<file path="config.mk">
export PLATFORM = asap7
export DESIGN_NAME = mips_boot_ctrl_flat
export DESIGN_NICKNAME = d
export VERILOG_FILES = /design/src/rtl/mips_boot_ctrl_if.sv /design/src/rtl/mips_boot_ctrl.sv /design/src/flat_wrapper.sv
export SDC_FILE = /design/constraint.sdc
export NUM_CORES = 1
export LEC_CHECK = 0
export BUFFER_PORTS_ARGS = -buffer_cell BUFx4_ASAP7_75t_R
export CAP_MARGIN = 25
export CORE_UTILIZATION = 50
export CORNER = BC
export CTS_CLUSTER_DIAMETER = 8
export DETAILED_ROUTE_END_ITERATION = 7
export PLACE_DENSITY = 0.84
export SYNTH_ARGS = -nofsm -noshare
export SYNTH_HDL_FRONTEND = slang
export SYNTH_SLANG_ARGS = --single-unit
export TNS_END_PERCENT = 50
</file>
<file path="constraint.sdc">
# times in ps, capacitances in fF
create_clock -name clock -period 210 [get_ports clock]
set_clock_uncertainty 10 [all_clocks]
set_input_delay 21 -clock clock [delete_from_list [all_inputs] [get_ports clock]]
set_output_delay 21 -clock clock [all_outputs]
set_load 10 [all_outputs]
</file>
<file path="src/rtl/mips_boot_ctrl_if.sv">
// Bus bundle between the host loader, mips_boot_ctrl and the instruction memory / core.
// Carries the host stream (in_valid/in_data/in_ready), the imem write port and core status.
// slave: the boot controller's view. master: the host/harness view (drives the stream, observes the rest).
interface mips_boot_ctrl_if #(
  parameter int ADDR_W = 6
);
  logic              in_valid;
  logic [31:0]       in_data;
  logic              in_ready;
  logic              imem_we;
  logic [ADDR_W-1:0] imem_addr;
  logic [31:0]       imem_wdata;
  logic              cpu_reset;
  logic              done;
  logic              error;

  modport slave (
    input  in_valid, in_data,
    output in_ready, imem_we, imem_addr, imem_wdata, cpu_reset, done, error
  );

  modport master (
    output in_valid, in_data,
    input  in_ready, imem_we, imem_addr, imem_wdata, cpu_reset, done, error
  );
endinterface

</file>
<file path="src/rtl/mips_boot_ctrl.sv">
// Boot controller: loads a length-prefixed program into imem, then releases the mips core from reset.
// Latency: an accepted word is written one cycle later; the core is released HOLD_CYCLES+1 cycles after the final accept.
// Backpressure: in_ready is decoded from the registered state (LEN/LOAD/CHECK only); it never depends on in_valid.
// Ports: clock, reset (async, active-high); bus (slave modport) carrying the host stream, imem write port,
//   cpu_reset, done and the sticky error flag.
// Optional feature: define BOOT_CHECKSUM_EN to require a trailing 32-bit wrapping-sum word after the payload.
module mips_boot_ctrl #(
  parameter int WORDS       = 64,
  parameter int ADDR_W      = 6,
  parameter int HOLD_CYCLES = 4
) (
  input  logic            clock,
  input  logic            reset,
  mips_boot_ctrl_if.slave bus
);

  localparam logic [2:0] S_IDLE  = 3'd0;
  localparam logic [2:0] S_LEN   = 3'd1;
  localparam logic [2:0] S_LOAD  = 3'd2;
`ifdef BOOT_CHECKSUM_EN
  localparam logic [2:0] S_CHECK = 3'd3;
`endif
  localparam logic [2:0] S_HOLD  = 3'd4;
  localparam logic [2:0] S_RUN   = 3'd5;
  localparam logic [2:0] S_ERROR = 3'd6;

  localparam logic [ADDR_W:0] CNT_ONE  = (ADDR_W+1)'(1);
  localparam logic [7:0]      HOLD_INIT = 8'(HOLD_CYCLES);

  logic [2:0]        state_q, state_d;
  // One bit wider than the address so N = WORDS = 2**ADDR_W is representable.
  logic [ADDR_W:0]   cnt_q, cnt_d;
  logic [ADDR_W:0]   len_q, len_d;
  logic [7:0]        hold_q, hold_d;
  logic              imem_we_q, imem_we_d;
  logic [ADDR_W-1:0] imem_addr_q, imem_addr_d;
  logic [31:0]       imem_wdata_q, imem_wdata_d;
`ifdef BOOT_CHECKSUM_EN
  logic [31:0]       sum_q, sum_d;
`endif

  logic accept;
  logic len_ok;
  logic last_word;

  // Length is range-checked on the full 32-bit word so out-of-range values never alias into range.
  assign len_ok    = (bus.in_data != 32'd0) && (bus.in_data <= 32'(WORDS));
  assign last_word = (cnt_q == (len_q - CNT_ONE));
  assign accept    = bus.in_valid && bus.in_ready;

`ifdef BOOT_CHECKSUM_EN
  assign bus.in_ready = (state_q == S_LEN) || (state_q == S_LOAD) || (state_q == S_CHECK);
`else
  assign bus.in_ready = (state_q == S_LEN) || (state_q == S_LOAD);
`endif
  assign bus.imem_we    = imem_we_q;
  assign bus.imem_addr  = imem_addr_q;
  assign bus.imem_wdata = imem_wdata_q;
  assign bus.cpu_reset  = (state_q != S_RUN);
  assign bus.done       = (state_q == S_RUN);
  assign bus.error      = (state_q == S_ERROR);

  always_comb begin
    state_d      = state_q;
    cnt_d        = cnt_q;
    len_d        = len_q;
    hold_d       = hold_q;
    imem_we_d    = 1'b0;
    imem_addr_d  = imem_addr_q;
    imem_wdata_d = imem_wdata_q;
`ifdef BOOT_CHECKSUM_EN
    sum_d        = sum_q;
`endif
    case (state_q)
      S_IDLE: state_d = S_LEN;
      S_LEN: begin
`ifdef BOOT_CHECKSUM_EN
        sum_d = 32'd0;
`endif
        if (accept) begin
          if (len_ok) begin
            len_d   = bus.in_data[ADDR_W:0];
            cnt_d   = '0;
            state_d = S_LOAD;
          end else begin
            state_d = S_ERROR;
          end
        end
      end
      S_LOAD: begin
        if (accept) begin
          imem_we_d    = 1'b1;
          imem_addr_d  = cnt_q[ADDR_W-1:0];
          imem_wdata_d = bus.in_data;
          cnt_d        = cnt_q + CNT_ONE;
`ifdef BOOT_CHECKSUM_EN
          sum_d        = sum_q + bus.in_data;
          if (last_word) state_d = S_CHECK;
`else
          if (last_word) begin
            state_d = S_HOLD;
            hold_d  = HOLD_INIT;
          end
`endif
        end
      end
`ifdef BOOT_CHECKSUM_EN
      S_CHECK: begin
        if (accept) begin
          if (bus.in_data == sum_q) begin
            state_d = S_HOLD;
            hold_d  = HOLD_INIT;
          end else begin
            state_d = S_ERROR;
          end
        end
      end
`endif
      // The counter is loaded on the entry edge and counts down to zero before release,
      // so HOLD occupies HOLD_CYCLES+1 cycles and the core sees the full write plus settle time.
      S_HOLD: begin
        if (hold_q == 8'd0) state_d = S_RUN;
        else                hold_d  = hold_q - 8'd1;
      end
      S_RUN:   state_d = S_RUN;
      S_ERROR: state_d = S_ERROR;
      default: state_d = S_ERROR;
    endcase
  end

  always_ff @(posedge clock or posedge reset) begin
    if (reset) begin
      state_q      <= S_IDLE;
      cnt_q        <= '0;
      len_q        <= '0;
      hold_q       <= 8'd0;
      imem_we_q    <= 1'b0;
      imem_addr_q  <= '0;
      imem_wdata_q <= 32'd0;
`ifdef BOOT_CHECKSUM_EN
      sum_q        <= 32'd0;
`endif
    end else begin
      state_q      <= state_d;
      cnt_q        <= cnt_d;
      len_q        <= len_d;
      hold_q       <= hold_d;
      imem_we_q    <= imem_we_d;
      imem_addr_q  <= imem_addr_d;
      imem_wdata_q <= imem_wdata_d;
`ifdef BOOT_CHECKSUM_EN
      sum_q        <= sum_d;
`endif
    end
  end

endmodule

</file>
<file path="src/flat_wrapper.sv">
// flat-port wrapper written by rule: the top's interface ports become plain ports
module mips_boot_ctrl_flat 
#(
  parameter int WORDS       = 64,
  parameter int ADDR_W      = 6,
  parameter int HOLD_CYCLES = 4
)
  (clock, reset, bus_in_valid, bus_in_data, bus_in_ready, bus_imem_we, bus_imem_addr, bus_imem_wdata, bus_cpu_reset, bus_done, bus_error);
  mips_boot_ctrl_if #(.ADDR_W(ADDR_W)) bus_i ();
  input  logic clock;
  input  logic reset;
  input wire logic [$bits(bus_i.in_valid)-1:0] bus_in_valid;
  input wire logic [$bits(bus_i.in_data)-1:0] bus_in_data;
  output wire logic [$bits(bus_i.in_ready)-1:0] bus_in_ready;
  output wire logic [$bits(bus_i.imem_we)-1:0] bus_imem_we;
  output wire logic [$bits(bus_i.imem_addr)-1:0] bus_imem_addr;
  output wire logic [$bits(bus_i.imem_wdata)-1:0] bus_imem_wdata;
  output wire logic [$bits(bus_i.cpu_reset)-1:0] bus_cpu_reset;
  output wire logic [$bits(bus_i.done)-1:0] bus_done;
  output wire logic [$bits(bus_i.error)-1:0] bus_error;
  assign bus_i.in_valid = bus_in_valid;
  assign bus_i.in_data = bus_in_data;
  assign bus_in_ready = bus_i.in_ready;
  assign bus_imem_we = bus_i.imem_we;
  assign bus_imem_addr = bus_i.imem_addr;
  assign bus_imem_wdata = bus_i.imem_wdata;
  assign bus_cpu_reset = bus_i.cpu_reset;
  assign bus_done = bus_i.done;
  assign bus_error = bus_i.error;
  mips_boot_ctrl #(.WORDS(WORDS), .ADDR_W(ADDR_W), .HOLD_CYCLES(HOLD_CYCLES)) u_core (.clock(clock), .reset(reset), .bus(bus_i));
endmodule
</file>
<file path="asap7_excerpts/config.mk">
# Excerpt of asap7/config.mk
# A value set with ?= is a default, which the design's own settings replace.
export DONT_USE_CELLS          = *x1p*_ASAP7* *xp*_ASAP7*
export DONT_USE_CELLS          += SDF* ICG*
export PLACE_DENSITY ?= 0.60
export MIN_ROUTING_LAYER       ?= M2
export MIN_CLK_ROUTING_LAYER   ?= M4
export MAX_ROUTING_LAYER       ?= M7
</file>
<file path="asap7_excerpts/tech.lef">
# Excerpt of asap7/lef/asap7_tech_1x_201209.lef
LAYER M1
  TYPE ROUTING ;
  DIRECTION VERTICAL ;
  PITCH 0.036 ;
  WIDTH 0.018 ;
END M1
LAYER M2
  TYPE ROUTING ;
  DIRECTION HORIZONTAL ;
  WIDTH 0.018 ;
  PITCH 0.045 0.036 ;
END M2
LAYER M3
  TYPE ROUTING ;
  DIRECTION VERTICAL ;
  PITCH 0.036 ;
  WIDTH 0.018 ;
END M3
LAYER M4
  TYPE ROUTING ;
  DIRECTION HORIZONTAL ;
  PITCH 0.048 ;
  WIDTH 0.024 ;
END M4
LAYER M5
  TYPE ROUTING ;
  DIRECTION VERTICAL ;
  PITCH 0.048 ;
  WIDTH 0.024 ;
END M5
LAYER M6
  TYPE ROUTING ;
  DIRECTION HORIZONTAL ;
  PITCH 0.064 ;
  WIDTH 0.032 ;
END M6
LAYER M7
  TYPE ROUTING ;
  DIRECTION VERTICAL ;
  PITCH 0.064 ;
  WIDTH 0.032 ;
  TYPE ROUTING ;
  DIRECTION VERTICAL ;
END M7
# Excerpt of asap7/lef/asap7sc7p5t_28_R_1x_220121a.lef
SITE asap7sc7p5t
  CLASS CORE ;
  SIZE 0.054 BY 0.270 ;
END asap7sc7p5t
</file>
<file path="asap7_excerpts/setRC.tcl">
# Excerpt of asap7/setRC.tcl
# kohm/um and fF/um, for estimates until the routed wires are extracted.
set_layer_rc -layer M2 -resistance 4.62311E-02 -capacitance 1.84542E-01
set_layer_rc -layer M3 -resistance 3.63251E-02 -capacitance 1.53955E-01
set_layer_rc -layer M4 -resistance 2.03083E-02 -capacitance 1.89434E-01
set_layer_rc -layer M5 -resistance 1.93005E-02 -capacitance 1.71593E-01
set_layer_rc -layer M6 -resistance 1.18619E-02 -capacitance 1.76146E-01
set_layer_rc -layer M7 -resistance 1.25311E-02 -capacitance 1.47030E-01
set_wire_rc -signal -resistance 3.23151E-02 -capacitance 1.73323E-01
set_wire_rc -clock -resistance 5.13971E-02 -capacitance 1.44549E-01
</file>
<file path="asap7_excerpts/cells.lib">
/* An excerpt, not the whole library; the values are those that the flow read. It holds, for a
   selection of cell families, the type with the most total area after synthesis of the first run.
   It also covers part of the worst setup path after layout of the first run. Delay tables are given
   for some arcs of that path. Where several tables fit an arc's edges, the slowest sets its delay;
   tables that set no delay on this path are left out. Units and nominal conditions, the same in
   each file, are given once. Other cells, attributes and tables are omitted. */
/* asap7/lib/NLDM/asap7sc7p5t_AO_RVT_FF_nldm_211120.lib.gz */
library (asap7sc7p5t_AO_RVT_FF_nldm_211120) {
  delay_model : table_lookup;
  capacitive_load_unit (1,ff);
  leakage_power_unit : "1pW";
  time_unit : "1ps";
  voltage_unit : "1V";
  input_threshold_pct_fall : 50;
  input_threshold_pct_rise : 50;
  nom_temperature : 0;
  nom_voltage : 0.77;
  output_threshold_pct_fall : 50;
  output_threshold_pct_rise : 50;
  slew_lower_threshold_pct_fall : 10;
  slew_lower_threshold_pct_rise : 10;
  slew_upper_threshold_pct_fall : 90;
  slew_upper_threshold_pct_rise : 90;
  operating_conditions (PVT_0P77V_0C) {
    process : 1;
    temperature : 0;
    voltage : 0.77;
  }
  lu_table_template (delay_template_7x7_x1) {
    variable_1 : input_net_transition;
    variable_2 : total_output_net_capacitance;
  }
  cell (AO21x1_ASAP7_75t_R) {
    area : 0.08748;
    leakage_power () {
      value : 82.0151;
    }
    pin (Y) {
      direction : output;
      function : "(A1 * A2) + (B)";
      timing () {
        related_pin : "B";
        timing_sense : positive_unate;
        timing_type : combinational;
        when : "(!A1 * A2)";
        cell_rise (delay_template_7x7_x1) {
          index_1 ("5, 10, 20, 40, 80, 160, 320");
          index_2 ("0.72, 1.44, 2.88, 5.76, 11.52, 23.04, 46.08");
          values ( \
            "10.343, 12.4777, 16.3956, 24.0208, 39.1377, 69.298, 129.574", \
            "11.8318, 13.9384, 17.8686, 25.4949, 40.6422, 70.8095, 131.094", \
            "13.9533, 16.1035, 20.0729, 27.7224, 42.8609, 73.0289, 133.312", \
            "16.7949, 18.9545, 22.9151, 30.5959, 45.7958, 75.9679, 136.258", \
            "20.3276, 22.5761, 26.5879, 34.2678, 49.4493, 79.7124, 140.036", \
            "24.4726, 26.9243, 31.0385, 38.7229, 53.9251, 84.197, 144.622", \
            "28.6874, 31.5124, 35.9731, 43.7917, 58.9716, 89.3005, 149.705" \
          );
        }
      }
    }
    pin (A1) {
      direction : input;
      capacitance : 0.620008;
    }
    pin (A2) {
      direction : input;
      capacitance : 0.634173;
    }
    pin (B) {
      direction : input;
      capacitance : 0.634463;
    }
  }
}
/* asap7/lib/NLDM/asap7sc7p5t_INVBUF_RVT_FF_nldm_220122.lib.gz */
library (asap7sc7p5t_INVBUF_RVT_FF_nldm_211120) {
  cell (BUFx2_ASAP7_75t_R) {
    area : 0.0729;
    leakage_power () {
      value : 86.9786;
    }
    pin (Y) {
      direction : output;
      function : "A";
    }
    pin (A) {
      direction : input;
      capacitance : 0.577042;
    }
  }
  cell (INVx1_ASAP7_75t_R) {
    area : 0.04374;
    leakage_power () {
      value : 32.6162;
    }
    pin (Y) {
      direction : output;
      function : "!A";
    }
    pin (A) {
      direction : input;
      capacitance : 0.683716;
    }
  }
}
/* asap7/lib/NLDM/asap7sc7p5t_OA_RVT_FF_nldm_211120.lib.gz */
library (asap7sc7p5t_OA_RVT_FF_nldm_211120) {
  cell (OA21x2_ASAP7_75t_R) {
    area : 0.10206;
    leakage_power () {
      value : 118.393;
    }
    pin (Y) {
      direction : output;
      function : "(A1 * B) + (A2 * B)";
    }
    pin (A1) {
      direction : input;
      capacitance : 0.618357;
    }
    pin (A2) {
      direction : input;
      capacitance : 0.64849;
    }
    pin (B) {
      direction : input;
      capacitance : 0.636321;
    }
  }
}
/* asap7/lib/NLDM/asap7sc7p5t_SIMPLE_RVT_FF_nldm_211120.lib.gz */
library (asap7sc7p5t_SIMPLE_RVT_FF_nldm_250407) {
  lu_table_template (delay_template_7x7) {
    variable_1 : input_net_transition;
    variable_2 : total_output_net_capacitance;
  }
  cell (AND3x2_ASAP7_75t_R) {
    area : 0.10206;
    pin (Y) {
      direction : output;
      function : "(A * B * C)";
      timing () {
        related_pin : "C";
        timing_sense : positive_unate;
        timing_type : combinational;
        cell_rise (delay_template_7x7) {
          index_1 ("5, 10, 20, 40, 80, 160, 320");
          index_2 ("1.44, 2.88, 5.76, 11.52, 23.04, 46.08, 92.16");
          values ( \
            "20.8595, 23.7911, 28.6501, 37.0738, 52.7043, 83.2407, 144.086", \
            "21.5565, 24.4839, 29.3456, 37.7633, 53.3973, 83.9436, 144.774", \
            "22.8341, 25.763, 30.6164, 39.0352, 54.6688, 85.2211, 146.055", \
            "24.8464, 27.8319, 32.7705, 41.267, 56.9442, 87.4818, 148.321", \
            "27.9655, 31.0326, 36.036, 44.6269, 60.4475, 91.0697, 151.908", \
            "32.5601, 35.8158, 40.9738, 49.7267, 65.5362, 96.2103, 157.218", \
            "38.5549, 42.1204, 47.6565, 56.7682, 72.9357, 103.655, 164.643" \
          );
        }
      }
    }
    pin (A) {
      direction : input;
      capacitance : 0.654126;
    }
    pin (B) {
      direction : input;
      capacitance : 0.612335;
    }
    pin (C) {
      direction : input;
      capacitance : 0.645518;
    }
  }
}
/* asap7/lib/NLDM/asap7sc7p5t_SEQ_RVT_FF_nldm_220123.lib */
library (asap7sc7p5t_SEQ_RVT_FF_nldm_220123) {
  lu_table_template (delay_template_7x7) {
    variable_1 : input_net_transition;
    variable_2 : total_output_net_capacitance;
  }
  cell (DFFASRHQNx1_ASAP7_75t_R) {
    area : 0.37908;
    leakage_power () {
      value : 190.671;
    }
    pin (QN) {
      direction : output;
      function : "IQN";
      timing () {
        related_pin : "CLK";
        timing_sense : non_unate;
        timing_type : rising_edge;
        cell_fall (delay_template_7x7) {
          index_1 ("5, 10, 20, 40, 80, 160, 320");
          index_2 ("0.72, 1.44, 2.88, 5.76, 11.52, 23.04, 46.08");
          values ( \
            "36.5224, 40.4407, 46.7566, 56.3899, 71.9257, 99.6584, 153.253", \
            "38.0546, 41.9779, 48.2945, 57.9249, 73.4601, 101.169, 154.744", \
            "40.8568, 44.7739, 51.0991, 60.73, 76.2625, 103.966, 157.508", \
            "45.0069, 48.9207, 55.2367, 64.8754, 80.4174, 108.155, 161.747", \
            "50.5199, 54.4289, 60.7485, 70.3828, 85.9414, 113.695, 167.257", \
            "57.7569, 61.6462, 67.9493, 77.5765, 93.1119, 120.851, 174.49", \
            "66.8251, 70.6945, 76.9778, 86.5942, 102.135, 129.85, 183.41" \
          );
        }
      }
    }
    pin (CLK) {
      direction : input;
      capacitance : 0.503152;
    }
    pin (D) {
      direction : input;
      capacitance : 0.623429;
    }
    pin (RESETN) {
      direction : input;
      capacitance : 0.802909;
    }
    pin (SETN) {
      direction : input;
      capacitance : 1.16446;
    }
    ff (IQN,IQNN) {
      clear : "!SETN";
      clocked_on : "CLK";
      next_state : "!D";
      preset : "!RESETN";
    }
  }
}
</file>
======== The excerpt's cells in the synthesized netlist of the first run ========
instances and area
  library cell                   count  area (um^2)
  DFFASRHQNx1                    64     24.261
  OA21x2                         47     4.797
  AO21x1                         47     4.112
  INVx1                          55     2.406
  BUFx2                          22     1.604
  types not in the excerpt (24)  107    11.941
  total                          342    49.120

======== Worst setup path after layout of the first run, arc by arc ========
Extracted parasitics: loads include the wires, and delays are computed at the effective capacitance, not at the whole load.
launch
  path type ............................... flip-flop to flip-flop
  launch clock arrival .................... 43.5 ps
arcs
  library cell  pins     transitions  input wire delay (ps)  input slew (ps)  load (fF)  cell delay (ps)
  DFFASRHQNx1   CLK->QN  rise->fall   0.0                    20.8             2.12       47.9
  BUFx3         A->Y     fall->fall   0.1                    23.3             5.26       21.3
  XOR2x2        B->Y     fall->rise   0.6                    13.1             1.60       26.6
  AND3x1        C->Y     rise->rise   0.1                    9.5              0.97       18.6
  AND4x1        A->Y     rise->rise   0.1                    11.0             1.69       24.1
  AND3x2        C->Y     rise->rise   0.2                    16.3             2.78       25.0
  AO21x1        B->Y     rise->rise   0.2                    14.5             0.67       12.6
  AO21x1        A1->Y    rise->rise   0.0                    7.5              0.81       13.0
at the end point
  arrival ................................. 234.0 ps
  data required time ...................... 233.2 ps
  setup slack ............................. -0.7 ps

==> impl_metrics.env, run 1 <==
export IMPL_multi_input_area_sq_um=20.89
export IMPL_synthAdderAreaFrac_pct=0
export IMPL_worstPathArrival_ps=234
export IMPL_routed_wl_um=1149
export IMPL_cts_buffers=9
export IMPL_dpl_hpwl_um=783.8
export IMPL_cts_htree_levels=3
export IMPL_status="finished, violations left"
export IMPL_grt_pass1_vias=4127
export IMPL_routed_via_count=4075
export IMPL_critPathMaxFanout=5
export IMPL_fin_util_pct=73.30
export IMPL_grt_max_degree=65
export IMPL_design_area_sq_um=70.41
export IMPL_synth_compound_area_share_pct=24.04
export IMPL_fin_nets=611
export IMPL_ys_ff_latch=64
export IMPL_cts_tree="done"
export IMPL_grt_overflow=0
export IMPL_synth_top_cell_by_area="DFFASRHQNx1"
export IMPL_fill_cells=446
export IMPL_cpPeakStageDelay_ps=48
export IMPL_grt_pass1_wl_um=1890
export IMPL_chipHeight_um=11.91
export IMPL_layout_commonest_cell="BUFx4"
export IMPL_setup_ws_ps=-0.7362
export IMPL_wire_per_inst_um=1.768
export IMPL_synth_comb_area_leader="compound AO/OA/AOI/OAI gates"
export IMPL_max_cap_viol_count=0
export IMPL_diodes=0
export IMPL_placed_area_sq_um=63.70
export IMPL_synth_xor_area_share_pct=3.592
export IMPL_clk_pin_slew_ps=24
export IMPL_rsz0062_at_grt="yes"
export IMPL_p_total_uw=661.2
export IMPL_first_pass_iters=4
export IMPL_synthDominantCellAreaShare_pct=49.39
export IMPL_power_per_cell_area_nw_per_um2=9391
export IMPL_drive_above_1_share_pct=47.40
export IMPL_die_area_sq_um=141.9
export IMPL_hold_viol=0
export IMPL_drt_iter0_drc=89
export IMPL_drc=0
export IMPL_period_needed_ps=210.7
export IMPL_dp_cells=570
export IMPL_instances_no_fill=650
export IMPL_netlist_instances=342
export IMPL_critPathSlowestCell="DFFASRHQNx1"
export IMPL_cts_root_buffer="BUFx2"
export IMPL_crit_buf_inv=1
export IMPL_synthToLayoutAreaGrowth_pct=43.34
export IMPL_drv_slew=0
export IMPL_portBuffers=77
export IMPL_yosysUniqueCellTypes=29
export IMPL_setup_tns_ps=-0.7362
export IMPL_crit_chain="BUFx3, XOR2x2, AND3x1, AND4x1, AND3x2, AO21x1, AO21x1"
export IMPL_cp_required_ps=233
export IMPL_drtAntennaViolNets=0
export IMPL_slew_headroom_pct=66.90
export IMPL_rows=36
export IMPL_crit_top_cell="AO21x1"
export IMPL_clkSinkCount=64
export IMPL_violations="setup timing"
export IMPL_io_pins=78
export IMPL_gp_congestion=0.5565
export IMPL_avgSynthCellArea_sq_um=0.1436
export IMPL_crit_path_end_kind="flop"
export IMPL_clockBufferDepth=2
export IMPL_layout_common_cells="BUFx4, BUFx2, DFFASRHQNx1, TIEHIx1, INVx1"
export IMPL_tightest_slew_ps=105.9
export IMPL_synth_seq_area_share_pct=49.39
export IMPL_clock_fmax_ghz=4.745
export IMPL_cp_top_family="simple AND/OR/NAND/NOR gates"
export IMPL_die_w_um=11.91
export IMPL_path_class="flop to flop"
export IMPL_drt_vias_per_instance=6.269
export IMPL_clk_latency_ps=46
export IMPL_grt_use_total_pct=10.52
export IMPL_ys_warn_count=1
export IMPL_netlist_top_cells_area="DFFASRHQNx1, OA21x2, AO21x1"
export IMPL_start_kind="flop"
export IMPL_setup_viol_count_final=1
export IMPL_ir_drop_uv=4140
export IMPL_power_leakage_nw=44.78
export IMPL_start_util_pct=51.14
export IMPL_seq_area_sq_um=24.26
export IMPL_synth_simple_gate_area_share_pct=13.89
export IMPL_syn_area_sq_um=49.12
export IMPL_fin_crit_sh_pct=100.4
export IMPL_hold_class="input pin to flop"
export IMPL_coreArea_sq_um=96.05
-- power by group --
part / switching, mW / total, mW / internal, mW
Clock: 0.151 / 0.288 / 0.137
Combinational: 0.0425 / 0.0873 / 0.0447
Sequential: 0.000000000516 / 0.285 / 0.285
-- routing by layer --
metal,track usage [%],routed length [um]
M2,21.30,354
M4,2.776,122
M3,23.05,618
M7,0,0
M5,4.103,53
M6,0,0
-- state kept, by name (all words and copies together) (netlist names) --
| name | cells |
|---|---|
| u_core.bus.imem_addr | 6 |
| u_core.bus.imem_wdata | 32 |
| u_core.bus.imem_we | 1 |
| u_core.cnt_q | 7 |
| u_core.hold_q | 8 |
| u_core.len_q | 7 |
| u_core.state_q | 3 |
-- cells in the mapped netlist --
library cell	number
AO221x1	1
AND4x1	7
OR5x1	3
TIEHIx1	1
OA31x2	1
AO22x1	2
AND3x1	14
BUFx2	22
BUFx12f	1
OAI22x1	3
BUFx6f	1
XNOR2x2	5
AND2x2	3
DFFASRHQNx1	64
NAND3x1	1
OR4x1	7
AOI221x1	1
AND5x1	1
AO21x1	47
INVx1	55
NOR2x1	5
AOI21x1	11
XOR2x2	6
NAND2x1	16
OR3x1	6
OAI21x1	3
OA21x2	47
NOR3x1	3
OR2x2	5
-- worst register-to-register path: stages, from the launching register on --
cell and delay (ps):
DFFASRHQNx1 48, BUFx3 21, XOR2x2 27, AND3x1 19, AND4x1 24, AND3x2 25
AO21x1 13, AO21x1 13
-- logic make-up after synthesis --
group,count (synthesis)
simple gates,71
flops,64
buf+inv,79
compound gates,116
xor+xnor,11
other cells,1
-- layout make-up --
| type | count | share of cell area (%) |
|---|---|---|
| Tap cell | 72 | 2.982 |
| Sequential cell | 64 | 34.46 |
| Clock buffer | 13 | 1.864 |
| Tie cell | 64 | 3.976 |
| Inverter | 55 | 3.458 |
| Multi-Input combinational cell | 198 | 29.67 |
| Timing Repair Buffer | 184 | 23.59 |
-- path summary, 6_finish.rpt --
path	depth (start not counted)	startpoint	end	slack, ps
max	7	u_core.state_q[1]	u_core.state_q[2]	-0.7
min	4	bus_in_data[20]	u_core.bus.imem_wdata[20]	7
max reg2reg	7	u_core.state_q[1]	u_core.state_q[2]	-0.7
min reg2reg	1	u_core.bus.imem_addr[0]	u_core.bus.imem_addr[0]	30
max in group asynchronous	5	reset	u_core.bus.imem_wdata[9]	140
min in group asynchronous	5	reset	u_core.bus.imem_wdata[17]	10
-- per-stage QoR --
stage / setup WS (ps) / hold WS (ps)
2_1_floorplan: -10.29 / 15.88
3_3_place_gp: -17.50 / 29.45
3_5_place_dp: -22.93 / 29.92
4_1_cts: -1.749 / 3.659
5_1_grt: -4.479 / 5.181
6_report: -0.7362 / 7.086
-- what timing repair did --
item	CTS	global route
setup endpoints to repair	11	8
endpoints found under the hold margin	96	3
cloned	0	0
hold buffers	57	1
setup buffers	3	6
resized for setup	5	5
pin swaps	6	2
No activity file was read; power rests on OpenSTA's default activity.
==> run 2, diff against run 1 <==
==> constraint.sdc (replaced) <==
# times in ps, capacitances in fF
create_clock -name clock -period 210 [get_ports clock]
set_clock_uncertainty 10 [all_clocks]
set_input_delay 42 -clock clock [delete_from_list [all_inputs] [get_ports clock]]
set_output_delay 42 -clock clock [all_outputs]
set_load 10 [all_outputs]
==> run 2 against run 1 <==
  * Hold slack got worse by 2.6 ps
  * Cell area fell by 3.4%
  * Die area did not move
  * Critical path depth fell by 3
  * Via count fell by 5.7%
  * Register-to-register slack got worse by 8 ps
  * Clock power fell by 2%
  * Combinational power fell by 26%
  * Sequential power barely moved
  * Count of clock-buffer cells in the layout did not move
  * First-iteration DRC count fell by 31%
  * Wire length fell by 6.0%
  * The run still ends with setup timing unresolved
==> impl_metrics.env, run 2 (synthesis results as in run 1) <==
export IMPL_cpPeakStageDelay_ps=54
export IMPL_dp_cells=576
export IMPL_clk_latency_ps=44
export IMPL_fill_cells=491
export IMPL_gp_congestion=0.5746
export IMPL_slew_headroom_pct=68.62
export IMPL_critPathSlowestCell="DFFASRHQNx1"
export IMPL_design_area_sq_um=68.03
export IMPL_netSwitchingPower_uw=184.9
export IMPL_rsz0062_at_grt="yes"
export IMPL_routed_via_count=3842
export IMPL_p_seq_share_pct=45.2
export IMPL_routed_wl_um=1080
export IMPL_clkSinkCount=64
export IMPL_die_area_sq_um=141.9
export IMPL_synthToLayoutAreaGrowth_pct=38.50
export IMPL_cts_root_buffer="BUFx2"
export IMPL_tightest_slew_ps=100.4
export IMPL_grt_busiest_layer="M3"
export IMPL_first_pass_iters=4
export IMPL_start_kind="flop"
export IMPL_grt_max_degree=42
export IMPL_grt_overflow=0
export IMPL_grt_m4_usage_pct=3.268
export IMPL_crit_buf_inv=2
export IMPL_setup_viol_count_final=9
export IMPL_max_cap_viol_count=0
export IMPL_setup_ws_ps=-11.50
export IMPL_power_leakage_nw=45.00
export IMPL_violations="setup timing"
export IMPL_layout_common_cells="BUFx4, DFFASRHQNx1, TIEHIx1"
export IMPL_cp_top_family="flip-flops"
export IMPL_drt_vias_per_instance=6.319
export IMPL_io_pins=78
export IMPL_p_comb_share_pct=10.3
export IMPL_grt_use_m3_pct=20.88
export IMPL_cts_buffers=9
export IMPL_drive_above_1_share_pct=43.47
export IMPL_clockBufferDepth=2
export IMPL_grt_pass1_vias=3858
export IMPL_cts_htree_levels=3
export IMPL_clock_fmax_ghz=4.515
export IMPL_fin_crit_sh_pct=105.5
export IMPL_period_needed_ps=221.5
export IMPL_wire_per_inst_um=1.776
export IMPL_placed_area_sq_um=64.50
export IMPL_m2_usage_pct=19.30
export IMPL_clk_pin_slew_ps=23
export IMPL_drt_iter0_drc=61
export IMPL_crit_chain="INVx1, AND3x1, OR2x6, BUFx12f"
export IMPL_drv_slew=0
export IMPL_critPathMaxFanout=4
export IMPL_portBuffers=77
export IMPL_p_total_uw=631.8
export IMPL_worstPathArrival_ps=170
export IMPL_p_clk_share_pct=44.5
export IMPL_dpl_worst_slack_ps=-41.25
export IMPL_hold_viol=0
export IMPL_grt_pass1_wl_um=1740
export IMPL_swShare_pct=29.27
export IMPL_chipHeight_um=11.91
export IMPL_rows=36
export IMPL_cts_hold_buf=0
export IMPL_drtAntennaViolNets=0
export IMPL_crit_path_end_kind="output port"
export IMPL_coreArea_sq_um=96.05
export IMPL_setup_tns_ps=-44.28
export IMPL_layout_commonest_cell="BUFx4"
export IMPL_die_w_um=11.91
export IMPL_diodes=0
export IMPL_start_util_pct=51.14
export IMPL_ir_drop_uv=3571
export IMPL_hold_class="input pin to flop"
export IMPL_status="finished, violations left"
export IMPL_cts_tree="done"
export IMPL_power_per_cell_area_nw_per_um2=9287
export IMPL_path_class="flop to output port"
export IMPL_p_int_uw=446.8
export IMPL_dpl_hpwl_um=809.2
export IMPL_grt_use_total_pct=9.617
export IMPL_fin_nets=569
export IMPL_instances_no_fill=608
export IMPL_largest_register_ffs=32
export IMPL_drc=0
export IMPL_cp_required_ps=158
run 2: changes by cell type in the layout (fill, tap and decap cells not counted), sizes merged:
| cell | delta |
|---|---|
| BUF | -42 |
run 2: final timing paths:
kind                                    startpoint                        end  slack, ps  cells after the start
setup / recovery                 u_core.state_q[0]               bus_in_ready        -12                      4
setup reg to reg                 u_core.state_q[1]          u_core.state_q[2]         -9                      8
min in group asynchronous                    reset            u_core.len_q[3]         11                      2
hold reg to reg            u_core.bus.imem_addr[1]    u_core.bus.imem_addr[1]         30                      1
max in group asynchronous                    reset            u_core.cnt_q[4]        126                      3
hold / removal                     bus_in_data[18]  u_core.bus.imem_wdata[18]          5                      2
run 2: layout make-up:
class / count / area [sq um] / area share [%]
Timing Repair Buffer: 142 / 14.27 / 20.98
Multi-Input combinational cell: 198 / 20.86 / 30.67
Inverter: 55 / 2.464 / 3.622
Clock buffer: 13 / 1.268 / 1.865
Tap cell: 72 / 2.100 / 3.086
Sequential cell: 64 / 24.26 / 35.66
Tie cell: 64 / 2.799 / 4.115
run 2: repair_timing:
action                                  in CTS  in global routing
setup buffers                               14                  5
resized for setup                           16                  1
pin swaps                                    7                  5
endpoints found under the hold margin        0                  0
endpoints found under the setup margin      31                 13
run 2: routing by layer:
metal  wire length (um)  part of all wire, %  up-vias
M1                    -                    -     1456
M2                  355                   33     2090
M3                  573                   53      236
M4                  101                  9.4       60
M5                   50                  4.6        0
M6                    0                    0        0
M7                    0                    0        -
run 2: worst reg2reg max path: stages (launching register included):
cell	delay, ps
DFFASRHQNx1	49
BUFx3	19
BUFx6f	13
XOR2x2	24
AND3x1	19
AND4x1	24
AND3x2	25
AO21x1	13
AO21x1	13
run 2: metrics by stage:
stage | utilization [%] | hold slack, ps
2_1_floorplan | - | 28.14
3_3_place_gp | 67.15 | 29.51
3_5_place_dp | 67.15 | 29.67
4_1_cts | 70.36 | 4.185
5_1_grt | 70.83 | 2.039
6_report | 70.83 | 4.535
run 2: power by group through the flow:
stage	logic, mW	registers, mW	clock network, mW
finish	0.0650	0.285	0.281
global route	0.0686	0.285	0.295
CTS	0.0645	0.285	0.283
detailed placement	0.0643	0.295	0
global placement	0.0640	0.295	0
floorplan	0.0261	0.296	0
==> run 3, diff against run 2 <==
--- a/config.mk
+++ b/config.mk
@@ -7,6 +7,7 @@
 export LEC_CHECK = 0
 export BUFFER_PORTS_ARGS = -buffer_cell BUFx4_ASAP7_75t_R
 export CAP_MARGIN = 25
+export CORE_ASPECT_RATIO = 1.1
 export CORE_UTILIZATION = 50
 export CORNER = BC
 export CTS_CLUSTER_DIAMETER = 8
==> constraint.sdc (replaced) <==
# times in ps, capacitances in fF
create_clock -name clock -period 210 [get_ports clock]
set_clock_uncertainty 10 [all_clocks]
set_input_delay 10.5 -clock clock [delete_from_list [all_inputs] [get_ports clock]]
set_output_delay 10.5 -clock clock [all_outputs]
set_load 10 [all_outputs]
==> run 3 against run 2 <==
  * The run still ends with setup timing unresolved
  * Wire length up 13%
  * Maximum frequency up 5.4%
  * Cell area up 8.0%
  * Largest cell class unchanged
==> impl_metrics.env, run 3 (synthesis results as in run 1) <==
export IMPL_crit_path_end_kind="flop"
export IMPL_start_kind="flop"
export IMPL_setup_ws_ps=-0.2123
export IMPL_die_area_sq_um=141.9
export IMPL_cp_required_ps=234
export IMPL_cts_buffers=9
export IMPL_grt_pass1_wl_um=1961
export IMPL_first_pass_iters=4
export IMPL_gp_congestion=0.5552
export IMPL_cts_htree_levels=3
export IMPL_clock_fmax_ghz=4.757
export IMPL_portBuffers=77
export IMPL_design_area_sq_um=73.48
export IMPL_tightest_slew_ps=74.22
export IMPL_rsz0062_at_grt="yes"
export IMPL_layout_commonest_cell="BUFx2"
export IMPL_rrSetupSlack_ps=-0.2
export IMPL_largest_register_ffs=32
export IMPL_io_pins=78
export IMPL_routed_wl_um=1218
export IMPL_grt_max_degree=45
export IMPL_cts_tree="done"
export IMPL_worstPathArrival_ps=234
export IMPL_grt_use_total_pct=10.80
export IMPL_fill_cells=430
export IMPL_chipHeight_um=12.40
export IMPL_hold_class="input pin to flop"
export IMPL_clk_latency_ps=46
export IMPL_start_util_pct=50.95
export IMPL_setup_tns_ps=-0.2123
export IMPL_ir_drop_uv=4155
export IMPL_violations="setup timing"
export IMPL_synthToLayoutAreaGrowth_pct=49.60
export IMPL_routed_via_count=4300
export IMPL_hold_viol=0
export IMPL_slew_headroom_pct=76.81
export IMPL_diodes=0
export IMPL_path_class="flop to flop"
export IMPL_die_w_um=11.45
export IMPL_drt_m2_wl_um=370
export IMPL_drtAntennaViolNets=0
export IMPL_p_total_uw=727.8
export IMPL_drt_vias_per_instance=6.223
export IMPL_clockBufferDepth=2
export IMPL_drive_above_1_share_pct=50.73
export IMPL_clk_pin_slew_ps=24
export IMPL_drt_iter0_drc=88
export IMPL_critPathMaxFanout=4
export IMPL_fin_crit_sh_pct=100.1
export IMPL_grt_pass1_vias=4252
export IMPL_wl_m4_um=117
export IMPL_placed_area_sq_um=63.63
export IMPL_drv_slew=0
export IMPL_grt_overflow=0
export IMPL_period_needed_ps=210.2
export IMPL_wire_per_inst_um=1.763
export IMPL_route_m3_wl_um=667
export IMPL_coreArea_sq_um=96.40
export IMPL_cts_root_buffer="BUFx2"
export IMPL_max_cap_viol_count=0
export IMPL_drc=0
export IMPL_layout_common_cells="BUFx2, BUFx4, DFFASRHQNx1, TIEHIx1, INVx1"
export IMPL_fin_nets=646
export IMPL_rows=38
export IMPL_setup_viol_count_final=1
export IMPL_power_per_cell_area_nw_per_um2=9904
export IMPL_status="finished, violations left"
export IMPL_clkSinkCount=64
export IMPL_dpl_hpwl_um=783.5
export IMPL_power_leakage_nw=47.35
-- run 3: cell count changes in the layout (fill, tap and decap cells not counted) --
| cell | previous run | this run |
|---|---|---|
| INVx3 | 0 | 1 |
| BUFx6f | 10 | 3 |
| INVx1 | 51 | 53 |
| BUFx4f | 1 | 3 |
| OR2x2 | 4 | 5 |
| BUFx3 | 57 | 38 |
| BUFx2 | 11 | 108 |
| BUFx4 | 73 | 75 |
| INVx2 | 4 | 2 |
| AND3x1 | 12 | 10 |
| OR2x6 | 1 | 0 |
| BUFx8 | 0 | 3 |
| AND3x2 | 1 | 3 |
-- run 3: routing by layer --
metal	global-route usage (%)	vias up	part of all wire, %
M2	20.75	2302	30
M4	2.523	67	9.6
M6	0	0	0
M3	24.42	319	55
M5	5.068	0	5.1
M1	-	1612	-
M7	0	-	0
-- run 3: what timing repair did --
item | CTS | global route
hold buffers | 98 | 1
gates resized for setup | 2 | 9
endpoints found under the hold margin | 61 | 1
setup endpoints to repair | 6 | 20
setup buffers | 4 | 2
pin swaps | 0 | 2
-- run 3: through the flow --
step / setup WS (ps) / cells / hold WS (ps) / util (%)
final: -0.2123 / 691 / 4.380 / 76.23
after global placement: -5.748 / 571 / 20.15 / 66.00
after global routing: -5.123 / 691 / 2.402 / 76.23
after CTS: -2.289 / 688 / 2.347 / 75.59
after detailed placement: -9.435 / 571 / 21.60 / 66.00
after floorplan: -0.8345 / 405 / 5.382 / -
-- run 3: worst max-delay path: stages, from the launching register on --
cell         delay, ps
DFFASRHQNx1         52
BUFx3               18
AND3x1              20
XNOR2x2             22
AND4x1              25
AND3x2              25
AO21x1              13
AO21x1              13
-- run 3: path summary, 6_finish.rpt --
kind                                         startpoint                   endpoint  cells after the start
worst max-delay path                    u_core.len_q[2]          u_core.state_q[2]                      7
worst min-delay path                       bus_in_valid   u_core.bus.imem_wdata[5]                      4
worst max register to register          u_core.len_q[2]          u_core.state_q[2]                      7
worst min register to register  u_core.bus.imem_addr[1]    u_core.bus.imem_addr[1]                      1
max in group asynchronous                         reset  u_core.bus.imem_wdata[14]                      6
min in group asynchronous                         reset    u_core.bus.imem_addr[0]                      6
-- run 3: layout make-up --
| type | instances | area, sq um | area share [%] |
|---|---|---|---|
| Multi-Input combinational cell | 198 | 20.81 | 28.31 |
| Inverter | 55 | 2.435 | 3.313 |
| Timing Repair Buffer | 219 | 19.25 | 26.19 |
| Tie cell | 64 | 2.799 | 3.810 |
| Tap cell | 76 | 2.216 | 3.016 |
| Clock buffer | 14 | 1.648 | 2.242 |
| Sequential cell | 64 | 24.26 | 33.02 |
| Clock inverter | 1 | 0.07290 | 0.09921 |
-- run 3: where the power goes --
| group | switching, mW | total [mW] | internal, mW |
|---|---|---|---|
| registers | 0.000000000585 | 0.285 | 0.285 |
| logic | 0.0443 | 0.0926 | 0.0482 |
| clock network | 0.163 | 0.350 | 0.187 |
